--- src/rtl/alarm_scheduler.sv ---
// -----------------------------------------------------------------------------
// alarm_scheduler
//   Multi-slot alarm controller sitting between the RTC time bus and the
//   buzzer logic. N_SLOTS programmable alarm slots are scanned one per cycle
//   after every RTC second change. The block then sequences the ring,
//   acknowledge, snooze and ring-timeout lifecycle.
//
// Ports
//   clk, rst          system clock, asynchronous active-low reset
//   hour/min/sec_rtc  current RTC time (0..23 / 0..59 / 0..59)
//   cfg_*             single-slot configuration write (cfg_we strobe)
//   btn_ack           stop a ringing alarm / cancel a pending snooze (pulse)
//   btn_snooze        re-arm the ringing alarm SNOOZE_MIN minutes later (pulse)
//   alarm_active      alarm is ringing
//   active_slot       slot currently (or most recently) ringing
//   snooze_pending    a snooze re-fire is armed
//   missed_pulse      one-cycle pulse when a ring times out unacknowledged
//   busy              slot scan in progress
// -----------------------------------------------------------------------------
module alarm_scheduler #(
  parameter int N_SLOTS    = 4,
  parameter int IDX_W      = 2,
  parameter int RING_SECS  = 30,
  parameter int SNOOZE_MIN = 5
) (
  input  logic             clk,
  input  logic             rst,
  input  logic [4:0]       hour_rtc,
  input  logic [5:0]       min_rtc,
  input  logic [5:0]       sec_rtc,
  input  logic             cfg_we,
  input  logic [IDX_W-1:0] cfg_idx,
  input  logic             cfg_en,
  input  logic [4:0]       cfg_hour,
  input  logic [5:0]       cfg_min,
  input  logic [5:0]       cfg_sec,
  input  logic             btn_ack,
  input  logic             btn_snooze,
  output logic             alarm_active,
  output logic [IDX_W-1:0] active_slot,
  output logic             snooze_pending,
  output logic             missed_pulse,
  output logic             busy
);

  // ring_cnt only has to hold 0..RING_SECS-1; the tick that would reach
  // RING_SECS ends the ring instead of being stored.
  localparam int CNT_W = (RING_SECS < 2) ? 1 : $clog2(RING_SECS);
  localparam int IW1   = IDX_W + 1;
  localparam logic [IDX_W-1:0] LAST_IDX = IDX_W'(N_SLOTS - 1);
  localparam logic [CNT_W-1:0] CNT_LAST = CNT_W'(RING_SECS - 1);

  typedef enum logic [1:0] {
    ST_IDLE = 2'd0,
    ST_SCAN = 2'd1,
    ST_RING = 2'd2
  } state_e;

  state_e             state_q, state_d;
  logic [IDX_W-1:0]   idx_q, idx_d;
  logic [5:0]         prev_sec_q, prev_sec_d;
  logic [4:0]         snap_hour_q, snap_hour_d;
  logic [5:0]         snap_min_q, snap_min_d;
  logic [5:0]         snap_sec_q, snap_sec_d;
  logic [CNT_W-1:0]   ring_cnt_q, ring_cnt_d;
  logic               snz_pend_q, snz_pend_d;
  logic [4:0]         snz_hour_q, snz_hour_d;
  logic [5:0]         snz_min_q, snz_min_d;
  logic [5:0]         snz_sec_q, snz_sec_d;
  logic [IDX_W-1:0]   snz_slot_q, snz_slot_d;
  logic [IDX_W-1:0]   act_slot_q, act_slot_d;
  logic               missed_q, missed_d;

  logic [N_SLOTS-1:0] slot_en_q, slot_en_d;
  logic [4:0]         slot_hour_q [N_SLOTS];
  logic [4:0]         slot_hour_d [N_SLOTS];
  logic [5:0]         slot_min_q  [N_SLOTS];
  logic [5:0]         slot_min_d  [N_SLOTS];
  logic [5:0]         slot_sec_q  [N_SLOTS];
  logic [5:0]         slot_sec_d  [N_SLOTS];

  logic               tick;
  logic               cfg_idx_ok;
  logic               slot_hit;
  logic               snz_hit;
  logic [6:0]         min_sum;
  logic [4:0]         tgt_hour;
  logic [5:0]         tgt_min;

  // ---------------------------------------------------------------------------
  // Datapath helpers
  // ---------------------------------------------------------------------------
  always_comb begin
    tick       = (sec_rtc != prev_sec_q);
    cfg_idx_ok = ({1'b0, cfg_idx} < IW1'(N_SLOTS));

    slot_hit = slot_en_q[idx_q]
            && (slot_hour_q[idx_q] == snap_hour_q)
            && (slot_min_q[idx_q]  == snap_min_q)
            && (slot_sec_q[idx_q]  == snap_sec_q);

    snz_hit = snz_pend_q
           && (snz_hour_q == snap_hour_q)
           && (snz_min_q  == snap_min_q)
           && (snz_sec_q  == snap_sec_q);

    // Snooze target: snapshot + SNOOZE_MIN minutes, minute carry into hour,
    // hour wraps 23 -> 0. Seconds are carried over unchanged.
    min_sum  = {1'b0, snap_min_q} + 7'(SNOOZE_MIN);
    tgt_min  = snap_min_q;
    tgt_hour = snap_hour_q;
    if (min_sum >= 7'd60) begin
      tgt_min  = 6'(min_sum - 7'd60);
      tgt_hour = (snap_hour_q == 5'd23) ? 5'd0 : snap_hour_q + 5'd1;
    end else begin
      tgt_min  = min_sum[5:0];
    end
  end

  // ---------------------------------------------------------------------------
  // Next-state logic
  // ---------------------------------------------------------------------------
  always_comb begin
    state_d     = state_q;
    idx_d       = idx_q;
    prev_sec_d  = sec_rtc;
    snap_hour_d = snap_hour_q;
    snap_min_d  = snap_min_q;
    snap_sec_d  = snap_sec_q;
    ring_cnt_d  = ring_cnt_q;
    snz_pend_d  = snz_pend_q;
    snz_hour_d  = snz_hour_q;
    snz_min_d   = snz_min_q;
    snz_sec_d   = snz_sec_q;
    snz_slot_d  = snz_slot_q;
    act_slot_d  = act_slot_q;
    missed_d    = 1'b0;
    slot_en_d   = slot_en_q;
    slot_hour_d = slot_hour_q;
    slot_min_d  = slot_min_q;
    slot_sec_d  = slot_sec_q;

    // Writes land at the clock edge, so a slot being compared this cycle
    // still sees its old contents.
    if (cfg_we && cfg_idx_ok) begin
      slot_en_d[cfg_idx]   = cfg_en;
      slot_hour_d[cfg_idx] = cfg_hour;
      slot_min_d[cfg_idx]  = cfg_min;
      slot_sec_d[cfg_idx]  = cfg_sec;
    end

    unique case (state_q)
      ST_IDLE: begin
        if (btn_ack) begin
          snz_pend_d = 1'b0;
        end
        if (tick) begin
          snap_hour_d = hour_rtc;
          snap_min_d  = min_rtc;
          snap_sec_d  = sec_rtc;
          idx_d       = '0;
          state_d     = ST_SCAN;
        end
      end

      ST_SCAN: begin
        // The snooze target is only examined alongside slot 0 and beats any
        // slot match found in that cycle.
        if ((idx_q == '0) && snz_hit) begin
          state_d    = ST_RING;
          act_slot_d = snz_slot_q;
          snz_pend_d = 1'b0;
          ring_cnt_d = '0;
        end else if (slot_hit) begin
          state_d    = ST_RING;
          act_slot_d = idx_q;
          ring_cnt_d = '0;
        end else if (idx_q == LAST_IDX) begin
          state_d = ST_IDLE;
        end else begin
          idx_d = idx_q + 1'b1;
        end
      end

      ST_RING: begin
        // Priority: acknowledge, then snooze, then timeout.
        if (btn_ack) begin
          state_d = ST_IDLE;
        end else if (btn_snooze) begin
          snz_pend_d = 1'b1;
          snz_hour_d = tgt_hour;
          snz_min_d  = tgt_min;
          snz_sec_d  = snap_sec_q;
          snz_slot_d = act_slot_q;
          state_d    = ST_IDLE;
        end else if (tick) begin
          if (ring_cnt_q == CNT_LAST) begin
            missed_d = 1'b1;
            state_d  = ST_IDLE;
          end else begin
            ring_cnt_d = ring_cnt_q + 1'b1;
          end
        end
      end

      default: begin
        state_d = ST_IDLE;
      end
    endcase
  end

  // ---------------------------------------------------------------------------
  // State register
  // ---------------------------------------------------------------------------
  always_ff @(posedge clk or negedge rst) begin
    if (!rst) begin
      state_q     <= ST_IDLE;
      idx_q       <= '0;
      prev_sec_q  <= '0;
      snap_hour_q <= '0;
      snap_min_q  <= '0;
      snap_sec_q  <= '0;
      ring_cnt_q  <= '0;
      snz_pend_q  <= 1'b0;
      snz_hour_q  <= '0;
      snz_min_q   <= '0;
      snz_sec_q   <= '0;
      snz_slot_q  <= '0;
      act_slot_q  <= '0;
      missed_q    <= 1'b0;
      slot_en_q   <= '0;
      for (int unsigned i = 0; i < N_SLOTS; i++) begin
        slot_hour_q[i] <= '0;
        slot_min_q[i]  <= '0;
        slot_sec_q[i]  <= '0;
      end
    end else begin
      state_q     <= state_d;
      idx_q       <= idx_d;
      prev_sec_q  <= prev_sec_d;
      snap_hour_q <= snap_hour_d;
      snap_min_q  <= snap_min_d;
      snap_sec_q  <= snap_sec_d;
      ring_cnt_q  <= ring_cnt_d;
      snz_pend_q  <= snz_pend_d;
      snz_hour_q  <= snz_hour_d;
      snz_min_q   <= snz_min_d;
      snz_sec_q   <= snz_sec_d;
      snz_slot_q  <= snz_slot_d;
      act_slot_q  <= act_slot_d;
      missed_q    <= missed_d;
      slot_en_q   <= slot_en_d;
      for (int unsigned i = 0; i < N_SLOTS; i++) begin
        slot_hour_q[i] <= slot_hour_d[i];
        slot_min_q[i]  <= slot_min_d[i];
        slot_sec_q[i]  <= slot_sec_d[i];
      end
    end
  end

  // ---------------------------------------------------------------------------
  // Outputs
  // ---------------------------------------------------------------------------
  always_comb begin
    alarm_active   = (state_q == ST_RING);
    busy           = (state_q == ST_SCAN);
    active_slot    = act_slot_q;
    snooze_pending = snz_pend_q;
    missed_pulse   = missed_q;
  end

endmodule

--- config.mk ---
export PLATFORM = asap7
export DESIGN_NAME = alarm_scheduler
export DESIGN_NICKNAME = d
export VERILOG_FILES = /design/src/rtl/alarm_scheduler.sv
export SDC_FILE = /design/constraint.sdc
export NUM_CORES = 1
export LEC_CHECK = 0
export ABC_AREA = 1
export BUFFER_PORTS_ARGS = -buffer_cell BUFx4_ASAP7_75t_R
export CAP_MARGIN = 20
export CORE_MARGIN = 1
export CORE_UTILIZATION = 35
export CORNER = TC
export CTS_CLUSTER_DIAMETER = 15
export DETAILED_ROUTE_END_ITERATION = 10
export PLACE_DENSITY = 0.63
export REMOVE_ABC_BUFFERS = 1
export SETUP_SLACK_MARGIN = 2.0
export SLEW_MARGIN = 0
export SYNTH_ARGS = -nofsm -noshare
export SYNTH_HDL_FRONTEND = slang
export SYNTH_SLANG_ARGS = --single-unit
--- constraint.sdc ---
# times in ps, capacitances in fF
create_clock -name clk -period 468 [get_ports clk]
set_input_delay 23.4 -clock clk [delete_from_list [all_inputs] [get_ports clk]]
set_output_delay 23.4 -clock clk [all_outputs]
set_load 0.5 [all_outputs]
## Yosys cells after proc, flatten, opt, wreduce, memory -nomap -nowiden

Index checks and enable logic that the tools add are counted.

- Bits in read-only memories: 0
- Word-level logic and storage cells: 148
- Memories kept: 0
- Bits of input ports: 42
- Latch bits: 0
- Output and inout port bits: 6
- RAM bits: 0
- Flip-flop bits (word level): 127

- $add $sub $neg: 5
- Bitwise gates (word level): 3
- Divide/modulo/power cells: 0
- $mul: 0
- Multiplexer cells: 57
- $lt $le $gt $ge: 7
- Shift operators: 0
- Reductions and logical operators: 22
- Equal/unequal tests: 27

Operators with widths:

| cell | number |
|---|---|
| $mux 5 | 11 |
| $bwmux 24 | 2 |
| $mux 6 | 6 |
| $mux 2 | 14 |
| $bmux 6 s2 | 2 |
| $eq 6x6->1 | 4 |
| $bwmux 20 | 1 |
| $ne 2x2->1 const B | 9 |
| $demux 6 s2 | 1 |
| $mux 1 | 11 |
| $add 5x1->5 const B | 2 |
| $bmux 5 s2 | 1 |
| $demux 5 s2 | 1 |
| $eq 5x5->1 | 2 |
| $eq 5x5->1 const B | 2 |
| $pmux 5 s2 | 1 |
| $reduce_and 5->1 | 2 |
| $logic_and 1x1->1 | 9 |
| $ne 4x3->1 const B | 2 |
| $add 6x3->7 const B | 1 |
| $ge 7x6->1 const B | 1 |
| $ge 3x3->1 const B | 2 |
| $lt 2x3->1 const B | 2 |
| $ne 6x6->1 | 1 |
| 24 further kinds | 31 |

## Logic depth before layout (Yosys ltp)

Gate-level depths: netlist of run 1.

- Word-level depth: 11
- Depth in mapped cells: 16

## Least setup slack after synthesis of run 1

Ideal clock, no wire load.

- Path type: flip-flop to flip-flop
- Start: register idx_q[0]
- End: register act_slot_q[0], in the netlist active_slot[0]
- Cell stages (with the launch flop): 16
- Data required time: 439.5 ps
- Path slack: 122.2 ps
- Path buffers: 2
- Data arrival time: 317.3 ps
- Cells stage by stage: DFFASRHQNx1 BUFx12f INVx5 BUFx12f NAND2x1 NAND2x1 INVx1 OAI21x1 NAND2x1 NAND2x1 NOR2x1 NAND3x1 OAI21x1 NAND2x1 NAND2x1 OAI21x1

- Cells in the longest elaborated chain, start to end: 10
- Elaborated cells between the ends (all ways): 24

RTL lines:

| what | RTL line | text |
|---|---|---|
| from (decl) | 60 | `logic [IDX_W-1:0] idx_q, idx_d;` |
| from (signal assigned) | 239 | `idx_q <= idx_d;` |
| $not 2->3 (not written as such) | 98, 99, 100 |  |
| $bmux 5 s2 | 98 | `&& (slot_hour_q[idx_q] == snap_hour_q)` |
| $mux 5 (not written as such) (2 in a row) | 98 |  |
| $eq 5x5->1 | 98 |  |
| $logic_and 1x1->1 | 98 |  |
| $logic_and 1x1->1 | 99 | `&& (slot_min_q[idx_q] == snap_min_q)` |
| $logic_and 1x1->1 | 100 | `&& (slot_sec_q[idx_q] == snap_sec_q);` |
| $reduce_bool 2->1 (no line) | - |  |
| $reduce_and 2->1 (no line) | - |  |
| to (signal assigned) | 250 | `act_slot_q <= act_slot_d;` |
| to (decl) | 71 | `logic [IDX_W-1:0] act_slot_q, act_slot_d;` |

Parallel ways exist; a longest one is shown, timed or not. The select of a mux whose other input is x is not followed.
A chain may end at the register's enable or synchronous reset.

## Worst setup path after layout of run 1

- Start: register idx_q[0]
- End: register ring_cnt_q[0]

- Cells in the longest elaborated chain, start to end: 10
- Elaborated cells between the ends (all ways): 24

RTL lines:

| what | RTL line | text |
|---|---|---|
| $not 2->3 (not written as such) | 98, 99, 100 |  |
| $bmux 5 s2 | 98 |  |
| $mux 5 (not written as such) (2 in a row) | 98 |  |
| $eq 5x5->1 | 98 |  |
| $logic_and 1x1->1 | 98 |  |
| $logic_and 1x1->1 | 99 |  |
| $logic_and 1x1->1 | 100 |  |
| $ne 3x1->1 (no line) | - |  |
| $reduce_and 6->1 (no line) | - |  |
| to (signal assigned) | 244 | `ring_cnt_q <= ring_cnt_d;` |
| to (decl) | 65 | `logic [CNT_W-1:0] ring_cnt_q, ring_cnt_d;` |

Parallel ways exist; a longest one is shown, timed or not. The select of a mux whose other input is x is not followed.

==> impl_metrics.env, run 1 <==
export IMPL_synth_yosys_seq_area_share_pct=41.8
export IMPL_worstSetupStartpointType="flip-flop"
export IMPL_cts_root_buf="BUFx4"
export IMPL_finalCritPeriodShare_pct=89.0
export IMPL_fin_crit_ps=417
export IMPL_worst_endpoint_arrival_ps=481
export IMPL_clkSlewWorstSetupHoldPaths_ps=16
export IMPL_cts_hold_buffers_added=95
export IMPL_total_power_mw=1.51
export IMPL_ant_diodes=0
export IMPL_tns_ps=0
export IMPL_max_cap_violations=0
export IMPL_post_route_cells_drive_above_1_share_pct=24.6
export IMPL_grt_setup_unrepaired="false"
export IMPL_synth_most_common_cell="NOR2x1"
export IMPL_setup_worst_path_class="flip-flop to flip-flop"
export IMPL_grt_start_max_net_pins=72
export IMPL_hold_class="input pin to flip-flop"
export IMPL_design_area_um2=139
export IMPL_syn_cell_area_um2=115
export IMPL_post_synth_cell_area_avg_um2=0.134
export IMPL_dpl_cell_area_um2=126
export IMPL_maxSlewHeadroom_pct=34.2
export IMPL_clockBufferDepth=2
export IMPL_average_routed_wire_per_standard_cell_um=1.76
export IMPL_tritoncts_num_buffers=17
export IMPL_wl_m4_um=159
export IMPL_tritoncts="built"
export IMPL_m2Wirelength_um=978
export IMPL_cellPowerDensity_nw_per_um2=10900
export IMPL_port_buffers=47
export IMPL_die_x_um=20.1
export IMPL_yosys_warnings=1
export IMPL_vias=7938
export IMPL_number_of_iterations_in_the_first_detailed_routing_pass=4
export IMPL_postRouteWirelength_um=2250
export IMPL_skew_ps=7.16
export IMPL_drv_slew=0
export IMPL_hpwl_um=1580
export IMPL_netlist_top_cells_area="DFFASRHQNx1 42%, NOR2x1 11%, NAND2x1 10%, AO21x1 6.7%, OAI21x1 6.0%"
export IMPL_grt_total_usage_pct=7.05
export IMPL_design_die_area_um2=405
export IMPL_ir_drop_mv=4.91
export IMPL_post_route_drc_count=0
export IMPL_via_per_inst=6.23
export IMPL_global_route_total_overflow=0
export IMPL_numClockSinks=127
export IMPL_ys_async_sr_fraction_pct=100
export IMPL_synth_cell_types=34
export IMPL_grt_pass1_wl_um=3680
export IMPL_finalSetupViolations=0
export IMPL_synthFlopType="DFFASRHQNx1"
export IMPL_first_iter_violations=157
export IMPL_status="finished, final reports clean"
export IMPL_max_freq_ghz=2.40
export IMPL_wl_m3_um=1060
export IMPL_final_hold_violation_count=0
export IMPL_synth_top_area_share_pct=41.8
export IMPL_synthCells=860
export IMPL_p_leak_nw=94.7
export IMPL_num_rows=66
export IMPL_clock_tree_htree_level_count=4
export IMPL_final_hold_worst_slack_ps=3.85
export IMPL_effective_utilization_at_floorplan_pct=35.7
export IMPL_nNetsFinal=1172
export IMPL_post_cts_repair_setup_buffers=0
export IMPL_crit_path_end_kind="flip-flop"
export IMPL_coreArea_um2=322
export IMPL_area_growth_synth_to_final_pct=21.0
export IMPL_crit_required_ps=532
export IMPL_postSynthRegisterBits=127
export IMPL_first_global_vias=7457
export IMPL_last_weighted_congestion_value_of_the_routability_driven_placer=0.571
export IMPL_num_io_pins=48
export IMPL_synthTopCellsByCount="139 x NOR2x1, 134 x NAND2x1, 127 x DFFASRHQNx1, 97 x INVx1, 88 x AO21x1"
export IMPL_number_of_antenna_violating_nets_in_the_routed_design=0
export IMPL_worstPathMaxFanout=41
export IMPL_synth_largest_area_cell="DFFASRHQNx1"
export IMPL_worst_slew_pin_slew_ps=210
export IMPL_die_height_um=20.1
export IMPL_clock_latency_ps=87
-- placed cells by master, fill, tap and decap left out, drive strengths merged --
| cell | n |
|---|---|
| OR2 | 8 |
| OR4 | 3 |
| AOI21 | 36 |
| AOI22 | 2 |
| DFFASRHQN | 127 |
| AOI211 | 1 |
| AO32 | 2 |
| OAI21 | 59 |
| AO21 | 88 |
| XNOR2 | 3 |
| AO22 | 1 |
| TIEHI | 127 |
| NAND2 | 135 |
| INV | 111 |
| XOR2 | 12 |
| OR3 | 5 |
| OA21 | 33 |
| NOR3 | 4 |
| AND3 | 12 |
| NOR2 | 139 |
| AND2 | 16 |
| OAI22 | 2 |
| AND4 | 4 |
| AND5 | 3 |
| BUF | 194 |
| OR5 | 1 |
| NAND3 | 15 |
-- kinds of logic after synthesis --
kind of cell / share of synthesized area (%)
other: 0.0380
DFF: 41.8
AOI/OAI and AO/OA: 20.2
and+or+nand+nor: 27.7
buffers and inverters: 8.17
xor gates and xnor gates: 2.09
-- power by group --
| group | internal, mW | switching, mW |
|---|---|---|
| sequential | 0.346 | 0.0828 |
| clock | 0.201 | 0.144 |
| combinational | 0.302 | 0.438 |
-- registers in the layout, summed over array words and instances, names as in the netlist --
| signal | cells |
|---|---|
| snap_hour_q | 5 |
| slot_en_q | 4 |
| slot_min_q | 24 |
| snz_hour_q | 5 |
| snooze_pending | 1 |
| ring_cnt_q | 5 |
| missed_pulse | 1 |
| snz_slot_q | 2 |
| snap_min_q | 6 |
| slot_sec_q | 24 |
| active_slot | 2 |
| snap_sec_q | 6 |
| prev_sec_q | 6 |
| slot_hour_q | 20 |
| snz_sec_q | 6 |
| state_q | 2 |
| idx_q | 2 |
| snz_min_q | 6 |
-- worst max-delay path, cell delays in order (launching register included) --
cell	delay, ps
DFFASRHQNx1	80
BUFx6f	42
NAND2x1	41
INVx1	16
NOR2x1	18
OAI21x1	13
NAND2x1	15
NOR2x1	15
NAND2x1	18
NOR3x1	20
NAND2x1	23
NAND2x2	21
INVx2	17
OAI21x1	12
NAND2x1	13
-- metrics by stage --
step / cells / worst slack [ps] / util [%]
3_3_place_gp: 1133 / 68.1 / 39.1
5_1_grt: 1275 / 36.8 / 43.2
2_1_floorplan: 939 / -204 / -
6_report: 1275 / 51.3 / 43.2
3_5_place_dp: 1133 / 67.1 / 39.1
4_1_cts: 1260 / 66.1 / 42.9
-- layout make-up --
cell class	instances	area (um^2)
fillers	1676	183
multi-input cells	584	57.5
flip-flops and latches	127	48.1
repair buffers	172	14.5
tie cells	127	5.55
inverters	101	4.52
clock buffers	22	4.33
well taps	132	3.85
clock inverters	10	0.904
-- worst paths after layout --
path,start,end,slack [ps],cells past startpoint
setup reg to reg,idx_q[0],ring_cnt_q[0],51,14
hold reg to reg,snz_min_q[2],snz_min_q[2],59,1
min in group asynchronous,rst,slot_sec_q[21],11,5
max in group asynchronous,rst,slot_hour_q[14],397,5
setup / recovery,idx_q[0],ring_cnt_q[0],51,14
hold / removal,cfg_sec[2],slot_sec_q[2],4,4
-- metal layers --
layer,vias up,global-route usage [%],part of all wire (%)
M7,-,0,0
M6,0,0,0
M5,0,1.71,2.0
M4,41,2.02,7.1
M3,315,13.4,47
M2,4431,17.4,44
M1,3151,-,-
Note: power is estimated with default switching activity, not from simulation.
==> run 2: changes to the inputs <==
==> constraint.sdc (replaced) <==
# times in ps, capacitances in fF
create_clock -name clk -period 540 [get_ports clk]
set_input_delay 27 -clock clk [delete_from_list [all_inputs] [get_ports clk]]
set_output_delay 27 -clock clk [all_outputs]
set_load 0.5 [all_outputs]
==> impl_metrics.env, run 2 (same netlist as run 1, synthesis figures left out) <==
export IMPL_final_hold_violation_count=0
export IMPL_port_buffers=47
export IMPL_dp_slack_ps=126
export IMPL_finalSetupViolations=0
export IMPL_vias=7889
export IMPL_cell_internal_pwr_mw=0.742
export IMPL_sequential_power_share_pct=28.5
export IMPL_pwr_share_comb_pct=48.0
export IMPL_utilization_pct=42.5
export IMPL_tns_ps=0
export IMPL_cts_root_buf="BUFx4"
export IMPL_ir_drop_mv=3.05
export IMPL_postRouteWirelength_um=2240
export IMPL_setup_worst_path_class="flip-flop to flip-flop"
export IMPL_finalCritPeriodShare_pct=80.8
export IMPL_tritoncts="built"
export IMPL_max_cap_violations=0
export IMPL_coreArea_um2=322
export IMPL_last_weighted_congestion_value_of_the_routability_driven_placer=0.576
export IMPL_worstPathMaxFanout=47
export IMPL_design_die_area_um2=405
export IMPL_num_rows=66
export IMPL_post_route_cells_drive_above_1_share_pct=22.6
export IMPL_crit_slowest_cell="DFFASRHQNx1"
export IMPL_number_of_iterations_in_the_first_detailed_routing_pass=4
export IMPL_hold_class="input pin to flip-flop"
export IMPL_worst_slew_pin_slew_ps=174
export IMPL_die_x_um=20.1
export IMPL_numClockSinks=127
export IMPL_first_global_vias=7410
export IMPL_skew_ps=6.04
export IMPL_grt_total_usage_pct=6.99
export IMPL_most_common_layout_cells="139 x NOR2x1, 134 x NAND2x1, 127 x DFFASRHQNx1, 127 x TIEHIx1, 97 x INVx1"
export IMPL_crit_required_ps=603
export IMPL_global_route_total_overflow=0
export IMPL_post_route_worst_setup_slack_ps=104
export IMPL_clockBufferDepth=2
export IMPL_switching_share_pct=42.9
export IMPL_grt_start_max_net_pins=65
export IMPL_grt_setup_unrepaired="false"
export IMPL_p_leak_nw=92.3
export IMPL_clock_latency_ps=85
export IMPL_fin_crit_ps=436
export IMPL_drv_slew=0
export IMPL_effective_utilization_at_floorplan_pct=35.7
export IMPL_maxSlewHeadroom_pct=45.6
export IMPL_layout_top_registers="slot_min_q x24, slot_sec_q x24, slot_hour_q x20"
export IMPL_switching_power_mw=0.557
export IMPL_max_freq_ghz=2.29
export IMPL_cell_chain_critical_path="BUFx6f > NOR2x1 > OAI21x1 > OAI21x1 > XOR2x2 > NOR2x1 > NAND2x1 > NOR2x1 > NAND2x1 > NAND2x2 > INVx2 > OAI21x1 > NAND2x1"
export IMPL_via_per_inst=6.34
export IMPL_post_route_drc_count=0
export IMPL_average_routed_wire_per_standard_cell_um=1.80
export IMPL_timing_critical_path_slowest_cell_delay_ps=78
export IMPL_grt_pass1_wl_um=3660
export IMPL_hpwl_um=1570
export IMPL_nNetsFinal=1143
export IMPL_area_growth_synth_to_final_pct=19.1
export IMPL_clock_tree_htree_level_count=4
export IMPL_ant_diodes=0
export IMPL_num_io_pins=48
export IMPL_clkSlewWorstSetupHoldPaths_ps=15
export IMPL_tritoncts_num_buffers=17
export IMPL_mostFrequentLayoutCell="NOR2x1"
export IMPL_worst_endpoint_arrival_ps=499
export IMPL_clkPwrFrac_pct=23.4
export IMPL_total_power_mw=1.30
export IMPL_status="finished, final reports clean"
export IMPL_first_iter_violations=169
export IMPL_cellPowerDensity_nw_per_um2=9480
export IMPL_die_height_um=20.1
export IMPL_worstSetupStartpointType="flip-flop"
export IMPL_number_of_antenna_violating_nets_in_the_routed_design=0
export IMPL_crit_path_end_kind="flip-flop"
==> run 2: cell count changes in the layout (fill, tap and decap cells not counted) <==
| cell | change |
|---|---|
| BUFx10 | +2 |
| INVx5 | -2 |
| BUFx8 | +1 |
| BUFx6f | -2 |
| INVx4 | -5 |
| BUFx2 | -21 |
| BUFx3 | -2 |
| INVx6 | -1 |
==> run 2: per-layer routing <==
metal  global-route usage [%]  up-vias  routed length (um)
M2                       17.3     4426                 955
M7                          0        -                   0
M5                       1.68        0                  43
M4                       2.05       37                 171
M6                          0        0                   0
M1                          -     3092                   -
M3                       13.3      334                1070
==> run 2: critical path: cells and delay by family, from the launching register on <==
kind	cells	cell delay [ps]
simple gates	7	149
flops	1	78
buf+inv	2	58
compound gates	3	51
xor+xnor	1	35
==> run 2: area by class of cell <==
cell class,count,area [um^2]
tie cells,127,5.55
repair buffers,143,12.2
well taps,132,3.85
inverters,101,4.52
flip-flops and latches,127,48.1
clock buffers,29,5.21
clock inverters,2,0.146
multi-input cells,584,57.5
fillers,1650,185
==> run 2: worst paths after layout <==
path | slack [ps] | endpoint | cells after the start | startpoint
max | 104 | ring_cnt_q[1] | 13 | idx_q[0]
min | 5 | snap_hour_q[3] | 4 | hour_rtc[3]
max reg2reg | 104 | ring_cnt_q[1] | 13 | idx_q[0]
min reg2reg | 58 | snz_min_q[2] | 1 | snz_min_q[2]
max in group asynchronous | 461 | slot_min_q[14] | 5 | rst
min in group asynchronous | 11 | slot_sec_q[15] | 5 | rst
==> run 2: power by group through the flow <==
stage                     clock (mW)  combinational [mW]  sequential (mW)
after global placement             0               0.611            0.376
final                          0.304               0.624            0.371
after detailed placement           0               0.615            0.376
after global routing           0.317               0.661            0.375
after CTS                      0.307               0.627            0.371
after floorplan                    0               0.510            0.402
==> run 2: what timing repair did <==
| action | 4_1_cts | 5_1_grt |
|---|---|---|
| hold endpoints to repair | 160 | 4 |
| hold buffers | 81 | 4 |
| setup buffers | 0 | 0 |
==> run 2: metrics by stage <==
stage	std cells	hold slack [ps]	area, um^2
after floorplan	939	5.84	116
after global placement	1129	42.3	125
after detailed placement	1129	42.3	125
after CTS	1241	0.689	137
after global routing	1245	0.170	137
final	1245	4.71	137
==> run 3: changes to the inputs <==
--- a/config.mk
+++ b/config.mk
@@ -5,7 +5,7 @@
 export SDC_FILE = /design/constraint.sdc
 export NUM_CORES = 1
 export LEC_CHECK = 0
-export ABC_AREA = 1
+export ABC_AREA = 0
 export BUFFER_PORTS_ARGS = -buffer_cell BUFx4_ASAP7_75t_R
 export CAP_MARGIN = 20
 export CORE_MARGIN = 1
@@ -13,7 +13,7 @@
 export CORNER = TC
 export CTS_CLUSTER_DIAMETER = 15
 export DETAILED_ROUTE_END_ITERATION = 10
-export PLACE_DENSITY = 0.63
+export PLACE_DENSITY = 0.65
 export REMOVE_ABC_BUFFERS = 1
 export SETUP_SLACK_MARGIN = 2.0
 export SLEW_MARGIN = 0
==> constraint.sdc (replaced) <==
# times in ps, capacitances in fF
create_clock -name clk -period 386 [get_ports clk]
set_input_delay 19.3 -clock clk [delete_from_list [all_inputs] [get_ports clk]]
set_output_delay 19.3 -clock clk [all_outputs]
set_load 0.5 [all_outputs]
==> impl_metrics.env, run 3 <==
export IMPL_post_route_drc_count=0
export IMPL_first_iter_violations=128
export IMPL_fin_crit_ps=400
export IMPL_clock_latency_ps=86
export IMPL_synthCells=702
export IMPL_gr_max_usage_layer="M2"
export IMPL_synthTopCellsByCount="127 x DFFASRHQNx1, 119 x AO21x1, 82 x NOR2x1, 61 x INVx1, 39 x NAND2x1"
export IMPL_coreArea_um2=285
export IMPL_area_growth_synth_to_final_pct=29.5
export IMPL_design_die_area_um2=364
export IMPL_grt_pass1_wl_um=3490
export IMPL_ir_drop_mv=4.84
export IMPL_synth_most_common_cell="DFFASRHQNx1"
export IMPL_numClockSinks=127
export IMPL_skew_ps=6.69
export IMPL_synth_largest_area_cell="DFFASRHQNx1"
export IMPL_max_freq_ghz=2.50
export IMPL_tritoncts="built"
export IMPL_worstPathMaxFanout=10
export IMPL_synth_yosys_seq_area_share_pct=47.2
export IMPL_post_route_cells_drive_above_1_share_pct=38.0
export IMPL_layout_top_registers="slot_min_q x24, slot_sec_q x24, slot_hour_q x20"
export IMPL_pwr_share_comb_pct=47.6
export IMPL_crit_path_end_kind="flip-flop"
export IMPL_grt_start_max_net_pins=107
export IMPL_die_height_um=19.1
export IMPL_yosys_warnings=1
export IMPL_netlist_top_cells_area="DFFASRHQNx1 47%, AO21x1 10%, NOR2x1 7.0%, NAND2x1 3.3%, OA211x2 3.3%"
export IMPL_status="finished, violations left"
export IMPL_grt_m2_usage_pct=17.8
export IMPL_clkSlewWorstSetupHoldPaths_ps=15
export IMPL_number_of_antenna_violating_nets_in_the_routed_design=0
export IMPL_port_buffers=47
export IMPL_cts_root_buf="BUFx4"
export IMPL_tritoncts_num_buffers=17
export IMPL_num_io_pins=48
export IMPL_post_route_worst_setup_slack_ps=-14.2
export IMPL_clockBufferDepth=2
export IMPL_nNetsFinal=1079
export IMPL_num_rows=62
export IMPL_hold_class="input pin to asynchronous set/reset pin"
export IMPL_effective_utilization_at_floorplan_pct=35.8
export IMPL_worst_endpoint_arrival_ps=464
export IMPL_final_hold_worst_slack_ps=9.89
export IMPL_clock_tree_htree_level_count=4
export IMPL_m3_track_usage_gr_pct=15.1
export IMPL_cell_internal_pwr_mw=1.11
export IMPL_syn_cell_area_um2=102
export IMPL_postSynthRegisterBits=127
export IMPL_synth_cell_types=38
export IMPL_violated_checks="setup timing"
export IMPL_postRouteWirelength_um=2160
export IMPL_drv_slew=0
export IMPL_final_hold_violation_count=0
export IMPL_synthFlopType="DFFASRHQNx1"
export IMPL_p_leak_nw=93.4
export IMPL_grt_total_usage_pct=7.52
export IMPL_crit_required_ps=450
export IMPL_finalSetupViolations=9
export IMPL_grt_m4_usage_pct=2.12
export IMPL_worst_slew_pin_slew_ps=217
export IMPL_clkPwrFrac_pct=23.6
export IMPL_most_common_layout_cells="137 x BUFx2, 127 x DFFASRHQNx1, 127 x TIEHIx1"
export IMPL_first_global_vias=7197
export IMPL_switching_share_pct=35.3
export IMPL_via_per_inst=6.38
export IMPL_hpwl_um=1450
export IMPL_last_weighted_congestion_value_of_the_routability_driven_placer=0.548
export IMPL_finalCritPeriodShare_pct=104
export IMPL_worstSetupStartpointType="flip-flop"
export IMPL_average_routed_wire_per_standard_cell_um=1.84
export IMPL_die_x_um=19.1
export IMPL_cellPowerDensity_nw_per_um2=13000
export IMPL_dp_slack_ps=-7.19
export IMPL_vias=7495
export IMPL_global_route_total_overflow=0
export IMPL_mostFrequentLayoutCell="BUFx2"
export IMPL_grt_setup_unrepaired="true"
export IMPL_number_of_iterations_in_the_first_detailed_routing_pass=4
export IMPL_ant_diodes=0
export IMPL_layout_cells_non_filler=1174
export IMPL_sequential_power_share_pct=28.9
export IMPL_setup_worst_path_class="flip-flop to flip-flop"
export IMPL_post_synth_cell_area_avg_um2=0.145
export IMPL_switching_power_mw=0.608
export IMPL_maxSlewHeadroom_pct=32.1
export IMPL_place_inst=1003
export IMPL_ys_async_sr_fraction_pct=100
export IMPL_synth_top_area_share_pct=47.2
export IMPL_max_cap_violations=0
run 3: cell types whose count changed in the layout (fill, tap and decap cells not counted), moves of 31 or more:
| cell | before | now |
|---|---|---|
| NOR2x1 | 139 | 82 |
| AO21x1 | 88 | 119 |
| NAND2x1 | 134 | 38 |
| OAI21x1 | 59 | 14 |
| BUFx2 | 88 | 137 |
| BUFx3 | 9 | 40 |
| INVx1 | 97 | 61 |
run 3: path summary, 6_finish.rpt:
| path | to | start | slack, ps | cells after the start |
|---|---|---|---|---|
| setup / recovery | active_slot[1] | idx_q[1] | -14 | 11 |
| hold / removal | state_q[1] | rst | 10 | 5 |
| setup reg to reg | active_slot[1] | idx_q[1] | -14 | 11 |
| hold reg to reg | snz_hour_q[4] | snz_hour_q[4] | 60 | 1 |
| max in group asynchronous | slot_min_q[0] | rst | 299 | 5 |
| min in group clk | snap_min_q[2] | min_rtc[2] | 13 | 5 |
run 3: critical path: stages (launching register included):
cell	delay, ps
DFFASRHQNx1	68
BUFx6f	28
BUFx3	21
NAND2x1	8
OA211x2	37
OA21x2	25
OR5x1	38
OR4x1	38
OR4x1	41
BUFx6f	24
NAND3x1	16
AND4x1	30
run 3: repair_timing:
action	in CTS	in global routing
setup buffers	1	1
pin swaps	0	1
cloned	0	1
hold buffers	130	6
gates resized for setup	0	4
endpoints found under the hold margin	118	20
endpoints found under the setup margin	9	10
run 3: logic make-up (layout without fill, tap and decap cells):
family / count (synthesis) / in the layout / share of synthesized area [%]
compound gates: 216 / 216 / 21.7
simple gates: 220 / 220 / 19.5
buf+inv: 107 / 329 / 6.63
other cells: 1 / 127 / 0.0429
flops: 127 / 127 / 47.2
xor+xnor: 31 / 31 / 4.87
run 3: power groups by stage:
stage	clock, mW	sequential [mW]	combinational [mW]
2_1_floorplan	0	0.545	0.537
3_3_place_gp	0	0.503	0.759
3_5_place_dp	0	0.502	0.764
4_1_cts	0.410	0.497	0.811
5_1_grt	0.425	0.503	0.859
6_report	0.406	0.498	0.820
run 3: layout make-up:
class / count / area (um^2)
Tie cell: 127 / 5.55
Fill cell: 1478 / 153
Multi-Input combinational cell: 467 / 47.1
Timing Repair Buffer: 234 / 19.9
Inverter: 63 / 2.78
Sequential cell: 127 / 48.1
Clock inverter: 11 / 0.977
Tap cell: 124 / 3.62
Clock buffer: 21 / 4.10
run 3: layer usage:
| layer | part of all wire [%] | wire, um |
|---|---|---|
| M2 | 41 | 882 |
| M3 | 49 | 1070 |
| M4 | 7.7 | 166 |
| M5 | 1.9 | 42 |
| M6 | 0 | 0 |
| M7 | 0 | 0 |
run 3: per-stage QoR:
stage	power, mW	util [%]	instance area (um^2)	TNS, ps
finish	1.72	46.4	132	-81.3
global route	1.79	46.4	132	-165
CTS	1.72	46.1	131	-22.7
detailed placement	1.27	41.0	117	-13.4
global placement	1.26	41.0	117	-7.12
floorplan	1.08	-	104	-2687
